**src/rtl/dp_pkg.sv**
```systemverilog
// -----------------------------------------------------------------------------
// dp_pkg
// Shared definitions for the dp_sequencer control unit: datapath widths,
// opcode values, FunctionalUnit select codes, instruction field positions,
// the FSM state encoding and the static control bundle produced by the
// decoder.
// -----------------------------------------------------------------------------
package dp_pkg;

    localparam int NBIT     = 16;  // instruction / datapath width
    localparam int PC_WIDTH = 6;   // 64-word instruction/data space

    // Opcodes (IR[15:12]); 0x0-0x7 are register-register ALU operations.
    localparam logic [3:0] OP_ADD  = 4'h0;
    localparam logic [3:0] OP_SUB  = 4'h1;
    localparam logic [3:0] OP_AND  = 4'h2;
    localparam logic [3:0] OP_OR   = 4'h3;
    localparam logic [3:0] OP_XOR  = 4'h4;
    localparam logic [3:0] OP_NOT  = 4'h5;
    localparam logic [3:0] OP_SHL  = 4'h6;
    localparam logic [3:0] OP_SHR  = 4'h7;
    localparam logic [3:0] OP_ADDI = 4'h8;
    localparam logic [3:0] OP_LD   = 4'h9;
    localparam logic [3:0] OP_ST   = 4'hA;
    localparam logic [3:0] OP_LDI  = 4'hB;
    localparam logic [3:0] OP_BZ   = 4'hC;
    localparam logic [3:0] OP_JMP  = 4'hD;
    localparam logic [3:0] OP_JAL  = 4'hE;
    localparam logic [3:0] OP_HALT = 4'hF;

    // FunctionalUnit selects; ALU opcodes pass op[2:0] straight through.
    localparam logic [2:0] FS_ADD = 3'b000;

    // Instruction field positions.
    localparam int OP_MSB  = 15;
    localparam int OP_LSB  = 12;
    localparam int DA_MSB  = 11;
    localparam int DA_LSB  = 8;
    localparam int AA_MSB  = 7;
    localparam int AA_LSB  = 4;
    localparam int BA_MSB  = 3;
    localparam int BA_LSB  = 0;
    localparam int TGT_MSB = 5;   // jump target is IR[5:0]

    typedef enum logic [2:0] {
        S_FETCH  = 3'd0,
        S_DECODE = 3'd1,
        S_EXEC   = 3'd2,
        S_MEM    = 3'd3,
        S_HALT   = 3'd4
    } state_e;

    // Static control set implied by the opcode alone; the sequencer decides
    // in which state each field actually reaches the datapath.
    typedef struct packed {
        logic [2:0] fs;
        logic       mb;
        logic       md;
        logic       mj;
        logic       mk;
        logic       a_thru;
        logic       b_thru;
        logic       writes_reg;
        logic       is_mem;
        logic       is_load;
        logic       is_store;
        logic       is_branch;  // conditional (BZ)
        logic       is_jump;    // unconditional (JMP, JAL)
        logic       is_halt;
    } ctrl_t;

endpackage

```
**src/rtl/dp_if.sv**
```systemverilog
// -----------------------------------------------------------------------------
// dp_if
// Bundle between the sequencer and the datapath/memory side.
//   master (sequencer): drives the memory request, the PC pair and every
//                       datapath select/enable; receives instr, mem_ack,
//                       zero_flag.
//   slave  (datapath + memory): the mirror image.
// -----------------------------------------------------------------------------
interface dp_if
    import dp_pkg::*;
#(
    parameter int N_BIT = NBIT,
    parameter int PC_W  = PC_WIDTH
) ();

    // Memory port
    logic [N_BIT-1:0] instr;
    logic             mem_ack;
    logic             mem_req;
    logic             mem_we;

    // Datapath status
    logic             zero_flag;

    // Program counter pair
    logic [PC_W-1:0]  PC;
    logic [PC_W-1:0]  PC_prev;

    // Register addresses and datapath controls
    logic [3:0]       DA;
    logic [3:0]       AA;
    logic [3:0]       BA;
    logic [2:0]       FS;
    logic             RW;
    logic             MB;
    logic             MD;
    logic             MJ;
    logic             MM;
    logic             MK;
    logic             A_thru;
    logic             B_thru;
    logic             halted;

    modport master (
        input  instr, mem_ack, zero_flag,
        output mem_req, mem_we, PC, PC_prev, DA, AA, BA, FS,
               RW, MB, MD, MJ, MM, MK, A_thru, B_thru, halted
    );

    modport slave (
        output instr, mem_ack, zero_flag,
        input  mem_req, mem_we, PC, PC_prev, DA, AA, BA, FS,
               RW, MB, MD, MJ, MM, MK, A_thru, B_thru, halted
    );

endinterface

```
**src/rtl/dp_decoder.sv**
```systemverilog
// -----------------------------------------------------------------------------
// dp_decoder
// Purely combinational opcode decoder.
//   op   in  4       IR[15:12]
//   ctrl out ctrl_t  static control set for that opcode
// -----------------------------------------------------------------------------
module dp_decoder
    import dp_pkg::*;
(
    input  logic [3:0] op,
    output ctrl_t      ctrl
);

    always_comb begin
        // NOTE: assigning every field a default before the case means no path
        // leaves a bit unassigned, so no latch is inferred.
        ctrl = '0;
        case (op)
            OP_ADDI: begin
                ctrl.fs         = FS_ADD;
                ctrl.mb         = 1'b1;
                ctrl.mk         = 1'b1;   // DA doubles as the A operand
                ctrl.writes_reg = 1'b1;
            end
            OP_LD: begin
                ctrl.md         = 1'b1;
                ctrl.writes_reg = 1'b1;
                ctrl.is_mem     = 1'b1;
                ctrl.is_load    = 1'b1;
            end
            OP_ST: begin
                ctrl.is_mem     = 1'b1;
                ctrl.is_store   = 1'b1;
            end
            OP_LDI: begin
                ctrl.mb         = 1'b1;
                ctrl.b_thru     = 1'b1;
                ctrl.writes_reg = 1'b1;
            end
            OP_BZ: begin
                ctrl.a_thru     = 1'b1;   // zero_flag reflects R[AA] passed through
                ctrl.is_branch  = 1'b1;
            end
            OP_JMP: begin
                ctrl.is_jump    = 1'b1;
            end
            OP_JAL: begin
                ctrl.mj         = 1'b1;
                ctrl.writes_reg = 1'b1;
                ctrl.is_jump    = 1'b1;
            end
            OP_HALT: begin
                ctrl.is_halt    = 1'b1;
            end
            default: begin              // 0x0-0x7 register-register ALU
                ctrl.fs         = op[2:0];
                ctrl.writes_reg = 1'b1;
            end
        endcase
    end

endmodule

```
**src/rtl/dp_sequencer.sv**
```systemverilog
// -----------------------------------------------------------------------------
// dp_sequencer
// Multi-cycle fetch/decode/execute control unit for the 16-bit register-file
// + FunctionalUnit datapath. Owns PC, PC_prev and IR, arbitrates the single
// memory port between instruction fetch (MM=1) and data access (MM=0).
//   clk    in   rising-edge clock
//   reset  in   asynchronous, active-low reset
//   bus    dp_if.master: instr/mem_ack/zero_flag in; mem_req, mem_we, PC,
//          PC_prev, DA/AA/BA, FS, RW, MB, MD, MJ, MM, MK, A_thru, B_thru,
//          halted out
// Zero-wait latency: 3 cycles per instruction (FETCH, DECODE, EXEC or MEM);
// every memory wait cycle adds one.
// -----------------------------------------------------------------------------
module dp_sequencer
    import dp_pkg::*;
#(
    parameter int nBit = NBIT,
    parameter int PC_W = PC_WIDTH
) (
    input  logic clk,
    input  logic reset,
    dp_if.master bus
);

    state_e          state_q, state_d;
    logic [PC_W-1:0] pc_q, pc_d;
    logic [PC_W-1:0] pc_prev_q, pc_prev_d;
    logic [nBit-1:0] ir_q, ir_d;

    ctrl_t           ctrl;
    logic [PC_W-1:0] pc_inc;
    logic [PC_W-1:0] jump_tgt;
    logic            take_jump;

    dp_decoder u_decoder (
        .op   (ir_q[OP_MSB:OP_LSB]),
        .ctrl (ctrl)
    );

    // Natural PC_W-bit overflow gives the 63 -> 0 wrap.
    assign pc_inc = pc_q + PC_W'(1);

    // BZ target is {DA[1:0], BA}; JMP/JAL target is IR[5:0].
    assign jump_tgt = ctrl.is_branch
                    ? PC_W'({ir_q[DA_LSB+1:DA_LSB], ir_q[BA_MSB:BA_LSB]})
                    : PC_W'(ir_q[TGT_MSB:0]);

    assign take_jump = ctrl.is_jump | (ctrl.is_branch & bus.zero_flag);

    // -------------------------------------------------------------------------
    // Next-state logic
    // -------------------------------------------------------------------------
    always_comb begin
        state_d   = state_q;
        pc_d      = pc_q;
        pc_prev_d = pc_prev_q;
        ir_d      = ir_q;
        case (state_q)
            S_FETCH: begin
                if (bus.mem_ack) begin
                    ir_d      = bus.instr;
                    pc_d      = pc_inc;
                    pc_prev_d = pc_inc;   // link address for JAL
                    state_d   = S_DECODE;
                end
            end
            S_DECODE: begin
                if (ctrl.is_mem) begin
                    state_d = S_MEM;
                end else if (ctrl.is_halt) begin
                    state_d = S_HALT;
                end else begin
                    state_d = S_EXEC;
                end
            end
            S_EXEC: begin
                // PC update shares the edge with the register write.
                if (take_jump) begin
                    pc_d = jump_tgt;
                end
                state_d = S_FETCH;
            end
            S_MEM: begin
                if (bus.mem_ack) begin
                    state_d = S_FETCH;
                end
            end
            S_HALT: begin
                state_d = S_HALT;
            end
            default: begin
                state_d = S_FETCH;
            end
        endcase
    end

    // -------------------------------------------------------------------------
    // State registers
    // -------------------------------------------------------------------------
    always_ff @(posedge clk or negedge reset) begin
        if (!reset) begin
            // NOTE: IR is reset along with the PC pair so DA/AA/BA read 0 and
            // an aborted instruction leaves nothing behind for the next decode.
            state_q   <= S_FETCH;
            pc_q      <= '0;
            pc_prev_q <= '0;
            ir_q      <= '0;
        end else begin
            // NOTE: non-blocking assignments so every flop samples the values
            // from before this edge, independent of statement order.
            state_q   <= state_d;
            pc_q      <= pc_d;
            pc_prev_q <= pc_prev_d;
            ir_q      <= ir_d;
        end
    end

    // -------------------------------------------------------------------------
    // Datapath controls. Everything is gated by reset so the FETCH reset state
    // does not raise mem_req/MM while reset is still held.
    // -------------------------------------------------------------------------
    assign bus.PC      = pc_q;
    assign bus.PC_prev = pc_prev_q;
    assign bus.DA      = ir_q[DA_MSB:DA_LSB];
    assign bus.AA      = ir_q[AA_MSB:AA_LSB];
    assign bus.BA      = ir_q[BA_MSB:BA_LSB];

    always_comb begin
        bus.mem_req = 1'b0;
        bus.mem_we  = 1'b0;
        bus.FS      = '0;
        bus.RW      = 1'b0;
        bus.MB      = 1'b0;
        bus.MD      = 1'b0;
        bus.MJ      = 1'b0;
        bus.MM      = 1'b0;
        bus.MK      = 1'b0;
        bus.A_thru  = 1'b0;
        bus.B_thru  = 1'b0;
        bus.halted  = 1'b0;
        if (reset) begin
            case (state_q)
                S_FETCH: begin
                    bus.mem_req = 1'b1;
                    bus.MM      = 1'b1;
                end
                S_DECODE, S_EXEC: begin
                    // DECODE shows the same selects as EXEC, minus the write,
                    // so the register reads have a full cycle to settle.
                    bus.FS     = ctrl.fs;
                    bus.MB     = ctrl.mb;
                    bus.MD     = ctrl.md;
                    bus.MJ     = ctrl.mj;
                    bus.MK     = ctrl.mk;
                    bus.A_thru = ctrl.a_thru;
                    bus.B_thru = ctrl.b_thru;
                    bus.RW     = (state_q == S_EXEC) && ctrl.writes_reg;
                end
                S_MEM: begin
                    bus.mem_req = 1'b1;
                    bus.mem_we  = ctrl.is_store;
                    // Load data is only valid in the ack cycle.
                    if (ctrl.is_load && bus.mem_ack) begin
                        bus.RW = 1'b1;
                        bus.MD = 1'b1;
                    end
                end
                S_HALT: begin
                    bus.halted = 1'b1;
                end
                default: begin
                end
            endcase
        end
    end

endmodule
```
**src/flat_wrapper.sv**
```systemverilog
// flat-port wrapper written by rule: the top's interface ports become plain ports
module dp_sequencer_flat import dp_pkg::*;
#(
    parameter int nBit = NBIT,
    parameter int PC_W = PC_WIDTH
)
  (clk, reset, bus_instr, bus_mem_ack, bus_zero_flag, bus_mem_req, bus_mem_we, bus_PC, bus_PC_prev, bus_DA, bus_AA, bus_BA, bus_FS, bus_RW, bus_MB, bus_MD, bus_MJ, bus_MM, bus_MK, bus_A_thru, bus_B_thru, bus_halted);
  dp_if #(.PC_W(PC_W)) bus_i ();
  input  logic clk;
  input  logic reset;
  input wire logic [$bits(bus_i.instr)-1:0] bus_instr;
  input wire logic [$bits(bus_i.mem_ack)-1:0] bus_mem_ack;
  input wire logic [$bits(bus_i.zero_flag)-1:0] bus_zero_flag;
  output wire logic [$bits(bus_i.mem_req)-1:0] bus_mem_req;
  output wire logic [$bits(bus_i.mem_we)-1:0] bus_mem_we;
  output wire logic [$bits(bus_i.PC)-1:0] bus_PC;
  output wire logic [$bits(bus_i.PC_prev)-1:0] bus_PC_prev;
  output wire logic [$bits(bus_i.DA)-1:0] bus_DA;
  output wire logic [$bits(bus_i.AA)-1:0] bus_AA;
  output wire logic [$bits(bus_i.BA)-1:0] bus_BA;
  output wire logic [$bits(bus_i.FS)-1:0] bus_FS;
  output wire logic [$bits(bus_i.RW)-1:0] bus_RW;
  output wire logic [$bits(bus_i.MB)-1:0] bus_MB;
  output wire logic [$bits(bus_i.MD)-1:0] bus_MD;
  output wire logic [$bits(bus_i.MJ)-1:0] bus_MJ;
  output wire logic [$bits(bus_i.MM)-1:0] bus_MM;
  output wire logic [$bits(bus_i.MK)-1:0] bus_MK;
  output wire logic [$bits(bus_i.A_thru)-1:0] bus_A_thru;
  output wire logic [$bits(bus_i.B_thru)-1:0] bus_B_thru;
  output wire logic [$bits(bus_i.halted)-1:0] bus_halted;
  assign bus_i.instr = bus_instr;
  assign bus_i.mem_ack = bus_mem_ack;
  assign bus_i.zero_flag = bus_zero_flag;
  assign bus_mem_req = bus_i.mem_req;
  assign bus_mem_we = bus_i.mem_we;
  assign bus_PC = bus_i.PC;
  assign bus_PC_prev = bus_i.PC_prev;
  assign bus_DA = bus_i.DA;
  assign bus_AA = bus_i.AA;
  assign bus_BA = bus_i.BA;
  assign bus_FS = bus_i.FS;
  assign bus_RW = bus_i.RW;
  assign bus_MB = bus_i.MB;
  assign bus_MD = bus_i.MD;
  assign bus_MJ = bus_i.MJ;
  assign bus_MM = bus_i.MM;
  assign bus_MK = bus_i.MK;
  assign bus_A_thru = bus_i.A_thru;
  assign bus_B_thru = bus_i.B_thru;
  assign bus_halted = bus_i.halted;
  dp_sequencer #(.nBit(nBit), .PC_W(PC_W)) u_core (.clk(clk), .reset(reset), .bus(bus_i));
endmodule
```
**config.mk**
```make
export PLATFORM = ihp-sg13g2
export DESIGN_NAME = dp_sequencer_flat
export DESIGN_NICKNAME = d
export VERILOG_FILES = /design/src/rtl/dp_pkg.sv /design/src/rtl/dp_if.sv /design/src/rtl/dp_decoder.sv /design/src/rtl/dp_sequencer.sv /design/src/flat_wrapper.sv
export SDC_FILE = /design/constraint.sdc
export NUM_CORES = 1
export LEC_CHECK = 0
export ABC_AREA = 1
export BUFFER_PORTS_ARGS = -buffer_cell sg13g2_buf_4
export CAP_MARGIN = 20
export CORE_MARGIN = 20
export CORE_UTILIZATION = 56
export DETAILED_ROUTE_END_ITERATION = 6
export GPL_TIMING_DRIVEN = 0
export PLACE_DENSITY = 0.95
export SYNTH_ARGS = -nofsm -noshare
export SYNTH_HDL_FRONTEND = slang
export SYNTH_SLANG_ARGS = --single-unit
```
**constraint.sdc**
```tcl
create_clock -name clk -period 3 [get_ports clk]
set_clock_uncertainty 0.15 [all_clocks]
set_input_delay 0.45 -clock clk [delete_from_list [all_inputs] [get_ports clk]]
set_output_delay 0.45 -clock clk [all_outputs]
set_load 0.005 [all_outputs]
```
# --- Word level (Yosys, flattened, before mapping) ---
# Index checks and enable logic that the tools add are counted.
word_totals:
  register_bits: 31
  output_inout_bits: 38
classes:
  add_sub_neg: 1
  n_eq_ne: 15
  mux: 46
  bitwise_logic: 2
  reduce_logical: 14
op_table:
  columns: ["op", "count"]
  rows:
  - ["$eq 4x4->1 const B", 8]
  - ["$mux 1", 32]
  - ["$mux 3", 7]
  - ["$mux 6", 3]
  - ["$pmux 3 s4", 1]
  - ["$pmux 6 s2", 1]
  - ["$reduce_or 2->1", 5]
  - ["$reduce_or 8->1", 1]
  - ["$add 6x1->6 const B", 1]
  - ["$eq 3x2->1 const B", 2]
  - ["$ne 2x2->1 const B", 2]
  - ["$pmux 1 s2", 2]
  - ["$reduce_and 2->1", 2]
  - ["$reduce_or 4->1", 1]
  - ["$eq 3x1->1 const B", 1]
  - ["$eq 3x3->1 const B", 1]
  - ["$logic_not 3->1", 1]
  - ["$reduce_and 3->1", 1]
  - ["$logic_and 1x1->1", 2]
  - ["$ne 2x1->1 const B", 1]
  - ["$reduce_bool 2->1", 1]
  - ["$and 1x1->1", 1]
  - ["$or 1x1->1", 1]

# --- Depth between registers and ports, before layout ---
# Gate-level depths: netlist (run 1).
logic_depth:
  depth_word: 6
  depth_mapped: 9

# --- By module ---
# From an unflattened synthesis (run 1), not the netlist that was laid out.
hier_totals:
  cells_unflattened: 200
  hier_area_um2: 3035.5
by_module_without_submodules:
  columns: ["mod", "n_inst", "cells_per_inst", "area_each_um2", "seq_area_each_um2"]
  rows:
  - ["dp_sequencer", 1, 174, 2817.7, 1518.7]
  - ["dp_decoder", 1, 26, 217.7, 0.0]

# --- Least setup slack after synthesis (run 1) ---
# OpenSTA, ideal clock, no wires.
synth_path:
  kind: "input-to-output"
  from: "input reset"
  to: "output bus_MD"
  t_arrival_ns: 0.753
  t_required_ns: 2.400
  setup_slack_ns: 1.647
  stages: 4
  path_buffers: 0
  path_cell_list: "inv_1 nor2_1 nand3_1 o21ai_1"
synth_between:
  elab_chain_cells: 1
synth_lines:
  columns: ["item", "line", "text"]
  rows:
  - ["start: declaration", "flat_wrapper.sv:10", "input logic reset;"]
  - ["$mux 1", "dp_sequencer.sv:141", "if (reset) begin"]
  - ["end: declaration", "flat_wrapper.sv:24", "output wire logic [$bits(bus_i.MD)-1:0] bus_MD;"]
# Every way passes these cells.

# --- Worst setup path after layout (run 1) ---
# Same ends and word-level chain as after synthesis.

==> results of run 1 <==
==> per-layer routing <==
metal   share of wire (%)  global-route usage (%)  up-vias
Metal5                  0                       0        -
Metal1                  -                       -      814
Metal4                2.5                       0        0
Metal2                 55                   19.78      659
Metal3                 42                   10.93       40
==> worst max-delay path, delay by kind of cell <==
kind | cells | cell delay, ns
buf+inv | 5 | 0.68
compound gates | 1 | 0.08
simple gates | 2 | 0.23
==> cells in the final DEF, fill, tap and decap left out, drive strengths merged <==
| cell | count |
|---|---|
| nand2 | 33 |
| a21oi | 10 |
| nor3 | 8 |
| xnor2 | 2 |
| inv | 29 |
| nor2 | 34 |
| nand2b | 3 |
| buf | 93 |
| nand3 | 9 |
| dfrbpq | 31 |
| and2 | 1 |
| mux2 | 10 |
| xor2 | 1 |
| o21ai | 18 |
==> area by class of cell <==
type                            count  area (um2)
Sequential cell                    31        1519
Multi-Input combinational cell    129        1237
Timing Repair Buffer               68       907.2
Fill cell                         208       881.8
Inverter                           28       163.3
Buffer                             16       152.4
Clock buffer                        9       130.6
Clock inverter                      1       5.443
==> power breakdown <==
part	internal (mW)	switching, mW
sequential	0.821	0.0922
combinational	0.385	0.330
clock	0.110	0.0954
==> kinds of logic after synthesis <==
family | after synthesis
flops | 31
xor+xnor | 3
mux | 10
simple gates | 88
buf+inv | 44
compound gates | 28
==> per-stage QoR <==
step                instances  cell area (um2)  total power, mW  utilization, %
global route              282             4115            1.948           82.35
global placement          261             3899            1.594           78.03
detailed placement        272             3979            1.635           79.63
floorplan                 204             3072            1.292               -
finish                    282             4115            1.834           82.35
CTS                       282             4115            1.850           82.35
==> path summary, 6_finish.rpt <==
path	startpoint	to	slack, ns	cells past startpoint
worst min-delay path	u_core.bus.PC_prev[4]$_DFFE_PN0P_	u_core.bus.PC_prev[4]$_DFFE_PN0P_	0.16	2
worst max-delay path	reset	bus_MD	0.97	8
worst max register to register	u_core.state_q[1]$_DFFE_PN0P_	u_core.ir_q[6]$_DFFE_PN0P_	1.41	8
worst min register to register	u_core.bus.PC_prev[4]$_DFFE_PN0P_	u_core.bus.PC_prev[4]$_DFFE_PN0P_	0.16	2
min in group asynchronous	reset	u_core.ir_q[11]$_DFFE_PN0P_	0.55	3
max in group asynchronous	reset	u_core.bus.PC_prev[2]$_DFFE_PN0P_	1.84	4
==> sequential cells by signal, summed over array words and instances, names as in the netlist <==
register            flops
u_core.bus.PC           6
u_core.ir_q            16
u_core.state_q          3
u_core.bus.PC_prev      6
==> run metrics, run 1 <==
status=finished clean; io pins=58; Total Routed Length=between 6000 and 7000 um; count leader, synth=dfrbpq_1; initial antenna violation count=0; Worst VDD drop=~0.0032 V; cell area after synthesis=slightly above 3000 um2; H-tree depth=3; YS warnings=1; Main synth FF type=dfrbpq_1; Yosys top cell by area=dfrbpq_1; TritonCTS clock tree=done; post-CTS setup buffer count=0; first-pass GRT wire length=10040 um; post-cts sizing count=0; class of the worst hold path=reg2reg; Die Ht=about 110 um; GP Congestion=between 0.5 and 0.6; max-fanout violation count=0; largest net degree at the start of global routing=9; most instantiated cells after synthesis=31 x dfrbpq_1, 28 x nand2_1, 27 x nor2_1, 24 x inv_1, 18 x o21ai_1; drt first-iter violations=60; CTS Root Buffer Type=buf_4; dpl ws=0.9721 ns; Metal3 Wirelength=about 2700 um; Final WS setup=approximately 0.97 ns; Worst EP arrival=between 1 and 1.5 ns; nets=just over 300; Remaining Overflow, GRT=0; total negative slack=0 ns; mux cell area share after synthesis=just under 6%; Sink Count=31; Tcrit/Tclk final=between 60% and 70%; ANT nets after route=0; CP max FO=8; Die X-Extent=around 110 um; DRT Metal2 WL=3479 um; Crit-path slowest cell=buf_1; clock latency on the worst-skew pair=around 0.22 ns; LEAKAGE=around 90 nW; Rows=18; Antenna diodes=0; vias in the first global route=between 1500 and 2000; top cell type's share of synthesized area=roughly 49%; All-Layer GR Usage=around 7.4%; share of layout cells above drive strength 1=32.62%; Area Overhead vs Synth=33.96%; Clock Tree Buf Depth=2; Critical Path End Type=primary output; Yosys reg bits=31; largest family of logic cells by synthesized area=simple AND/OR/NAND/NOR gates; Simple-Gate Fraction of Synth Area=around 25%; Post-route DRC=0; Mapped Cells=slightly above 200; IO Port Bufs=between 50 and 60; maxcap violations=0; CP max stage delay=about 0.22 ns; routed wl Metal4=about 160 um; drt first pass iters=4; post-synthesis compound-gate area fraction=~8.4%; syn nets=approximately 220; FMAX=a little under 0.5 GHz; startpoint type of the worst setup path=input pin; DR vias=~1500; Placeable Area=4997 um2; RSZ-0062 raised after global routing=no; Slew headroom=roughly 91%; Data required, critical path=2.40 ns; Final Setup Violations=0; hpwl dp=~5000 um; average wire per standard cell=around 22 um; pin slew with the least headroom to its limit=approximately 0.24 ns; crit-path cells=buf_4 > buf_1 > buf_1 > inv_1 > nor2_1 > nand3_1 > o21ai_1 > buf_4; Final Max Tran Viols=0; minimum clock period=2.033 ns; WS Path Type=in2out; average cell area after synthesis=around 15 um2; main area contributors after synthesis=dfrbpq_1 49%, nand2_1 6.6%, nor2_1 6.4%; CTS buffer count=9; synth unique cells=23; Hold-fix buffers, CTS=0; power per cell area=~450 nW/um2; die area=between 10000 and 15000 um2; vias per cell=5.365; Initial Util=61.47%; post-synthesis xor/xnor area fraction=1.418%; part of the Yosys area used for sequential elements=between 40% and 50%; worst hold slack=around 0.16 ns; # Taps=0; Reg clk slew, reported paths=around 0.040 ns; final hold violations=0
(Power assumes the default switching activity.)
==> run 2, diff against run 1 <==
- CORE_ASPECT_RATIO: unset -> 1.5
- CORE_UTILIZATION: 56 -> 47
- PLACE_DENSITY: 0.95 -> 0.86
- clock period: 3 -> 1.8 ns (I/O delays scaled with it)
==> run metrics, run 2 (synthesis gave the netlist of run 1 again) <==
largest net degree at the start of global routing=9; class of the worst hold path=in2reg; switching power=about 860 uW; Remaining Overflow, GRT=0; Slew headroom=between 90 and 100%; maxcap violations=0; ANT nets after route=0; Worst VDD drop=0.008145 V; power per cell area=744.6 nW/um2; max-fanout violation count=0; Initial Util=between 40% and 50%; Data required, critical path=about 1.4 ns; Worst EP arrival=~1.2 ns; routed wl Metal4=about 130 um; hpwl dp=between 5000 and 6000 um; Critical Path End Type=primary output; Final Power=~3.1 mW; RSZ-0062 raised after global routing=no; GP Congestion=slightly above 0.5; Hold-fix buffers, CTS=0; H-tree depth=3; final hold violations=0; CTS Root Buffer Type=buf_4; logic gate share of total power=39.0%; most frequent cells in the layout=66 x buf_4, 31 x dfrbpq_1, 28 x nand2_1; startpoint type of the worst setup path=flop; Rows=25; Total Routed Length=between 6000 and 7000 um; vias in the first global route=around 1500; Clock Tree Buf Depth=2; drt first pass iters=6; Crit-path slowest cell=dfrbpq_1; vias per cell=around 5.3; Tcrit/Tclk final=between 90% and 100%; share of layout cells above drive strength 1=33.57%; Final Max Tran Viols=0; fillers=345; average wire per standard cell=between 20 and 25 um; FF/Latch Area=1519 um2; CTS buffer count=9; Area Overhead vs Synth=33.61%; status=finished clean; Die X-Extent=106.0 um; Sink Count=31; Reg power frac=between 40% and 50%; area of the multi-input gates=about 1200 um2; drt first-iter violations=between 90 and 100; Final Setup Violations=0; CP Buf/Inv Count=4; die area=approximately 15000 um2; minimum clock period=1.661 ns; CP max FO=8; TritonCTS clock tree=done; All-Layer GR Usage=6.590%; io pins=58; Max Used Layer=Metal4; DRT Metal2 WL=3686 um; pin slew with the least headroom to its limit=~0.24 ns; clock share of power=around 11%; Antenna diodes=0; first-pass GRT wire length=10200 um; Metal3 Wirelength=2813 um; Placeable Area=around 6200 um2; number of flip-flops in the largest register=16; Crit path top cell by count=nor2_2; nets=301; CP max stage delay=about 0.22 ns; total negative slack=0 ns; crit-path cells=nor2_2 > nand2_2 > buf_2 > inv_4 > nor2_2 > nor2_2 > inv_2 > o21ai_1 > buf_4; commonest non-fill, non-tap cell in the layout=buf_4; Top reg by flops=u_core.ir_q; Post-route DRC=0; LEAKAGE=around 150 nW; CP delay by family, top=buffers and inverters; clock latency on the worst-skew pair=0.22 ns; DR vias=between 1000 and 1500; Sw Ratio=between 20 and 30%; IO Port Bufs=between 50 and 60; # Taps=0; Die Ht=139.0 um; Internal=about 2.2 mW; FMAX=between 0.6 and 0.7 GHz; initial antenna violation count=0; worst hold slack=~0.059 ns; WS Path Type=reg2out; Reg clk slew, reported paths=approximately 0.040 ns
-- run 2: cell count changes in the layout (fill, tap and decap cells not counted) --
cell,previous run,this run
buf_1,23,19
buf_2,2,4
-- run 2: power by group through the flow --
stage / Combinational [mW] / Sequential [mW] / Clock [mW]
2_1_floorplan: 0.661 / 1.49 / 0
3_3_place_gp: 1.14 / 1.52 / 0
3_5_place_dp: 1.20 / 1.53 / 0
4_1_cts: 1.21 / 1.52 / 0.349
5_1_grt: 1.32 / 1.55 / 0.376
6_report: 1.19 / 1.52 / 0.343
-- run 2: final cells by class --
cell class	count	share of cell area, %
flip-flops and latches	31	37.00
clock buffers	9	3.183
repair buffers	66	21.84
clock inverters	1	0.1326
plain buffers	16	3.714
inverters	28	3.979
multi-input cells	129	30.15
-- run 2: through the flow --
step           area [um2]  setup slack (ns)  cells  util [%]
2_1_floorplan        3072            0.6697    204         -
6_report             4104            0.1393    280     66.04
3_5_place_dp         3972           0.01764    271     63.91
5_1_grt              4104           0.03267    280     66.04
3_3_place_gp         3899            0.3099    261     62.74
4_1_cts              4108           0.01408    281     66.10
-- run 2: tightest hold or removal path, stage by stage --
cell,delay (ns)
buf_4,0.06
nand2_1,0.03
o21ai_1,0.04
-- run 2: repair_timing --
action,CTS,global route
resized for setup,0,2
hold endpoints to repair,0,0
setup buffers,0,0
endpoints found under the setup margin,0,7
-- run 2: path summary, 6_finish.rpt --
| check | start | end | slack, ns | cells past startpoint |
|---|---|---|---|---|
| min | bus_instr[14] | u_core.ir_q[14]$_DFFE_PN0P_ | 0.06 | 3 |
| max in group asynchronous | reset | u_core.ir_q[10]$_DFFE_PN0P_ | 0.85 | 3 |
| min reg2reg | u_core.bus.PC_prev[0]$_DFFE_PN0P_ | u_core.bus.PC_prev[0]$_DFFE_PN0P_ | 0.16 | 2 |
| max reg2reg | u_core.state_q[0]$_DFFE_PN0P_ | u_core.ir_q[10]$_DFFE_PN0P_ | 0.22 | 8 |
| min in group asynchronous | reset | u_core.ir_q[5]$_DFFE_PN0P_ | 0.11 | 1 |
| max | u_core.state_q[0]$_DFFE_PN0P_ | bus_MD | 0.14 | 9 |
-- run 2: routing by layer --
layer | GRT usage (%) | vias up
Metal1 | - | 814
Metal5 | 0 | -
Metal4 | 0 | 0
Metal2 | 17.38 | 649
Metal3 | 9.811 | 25
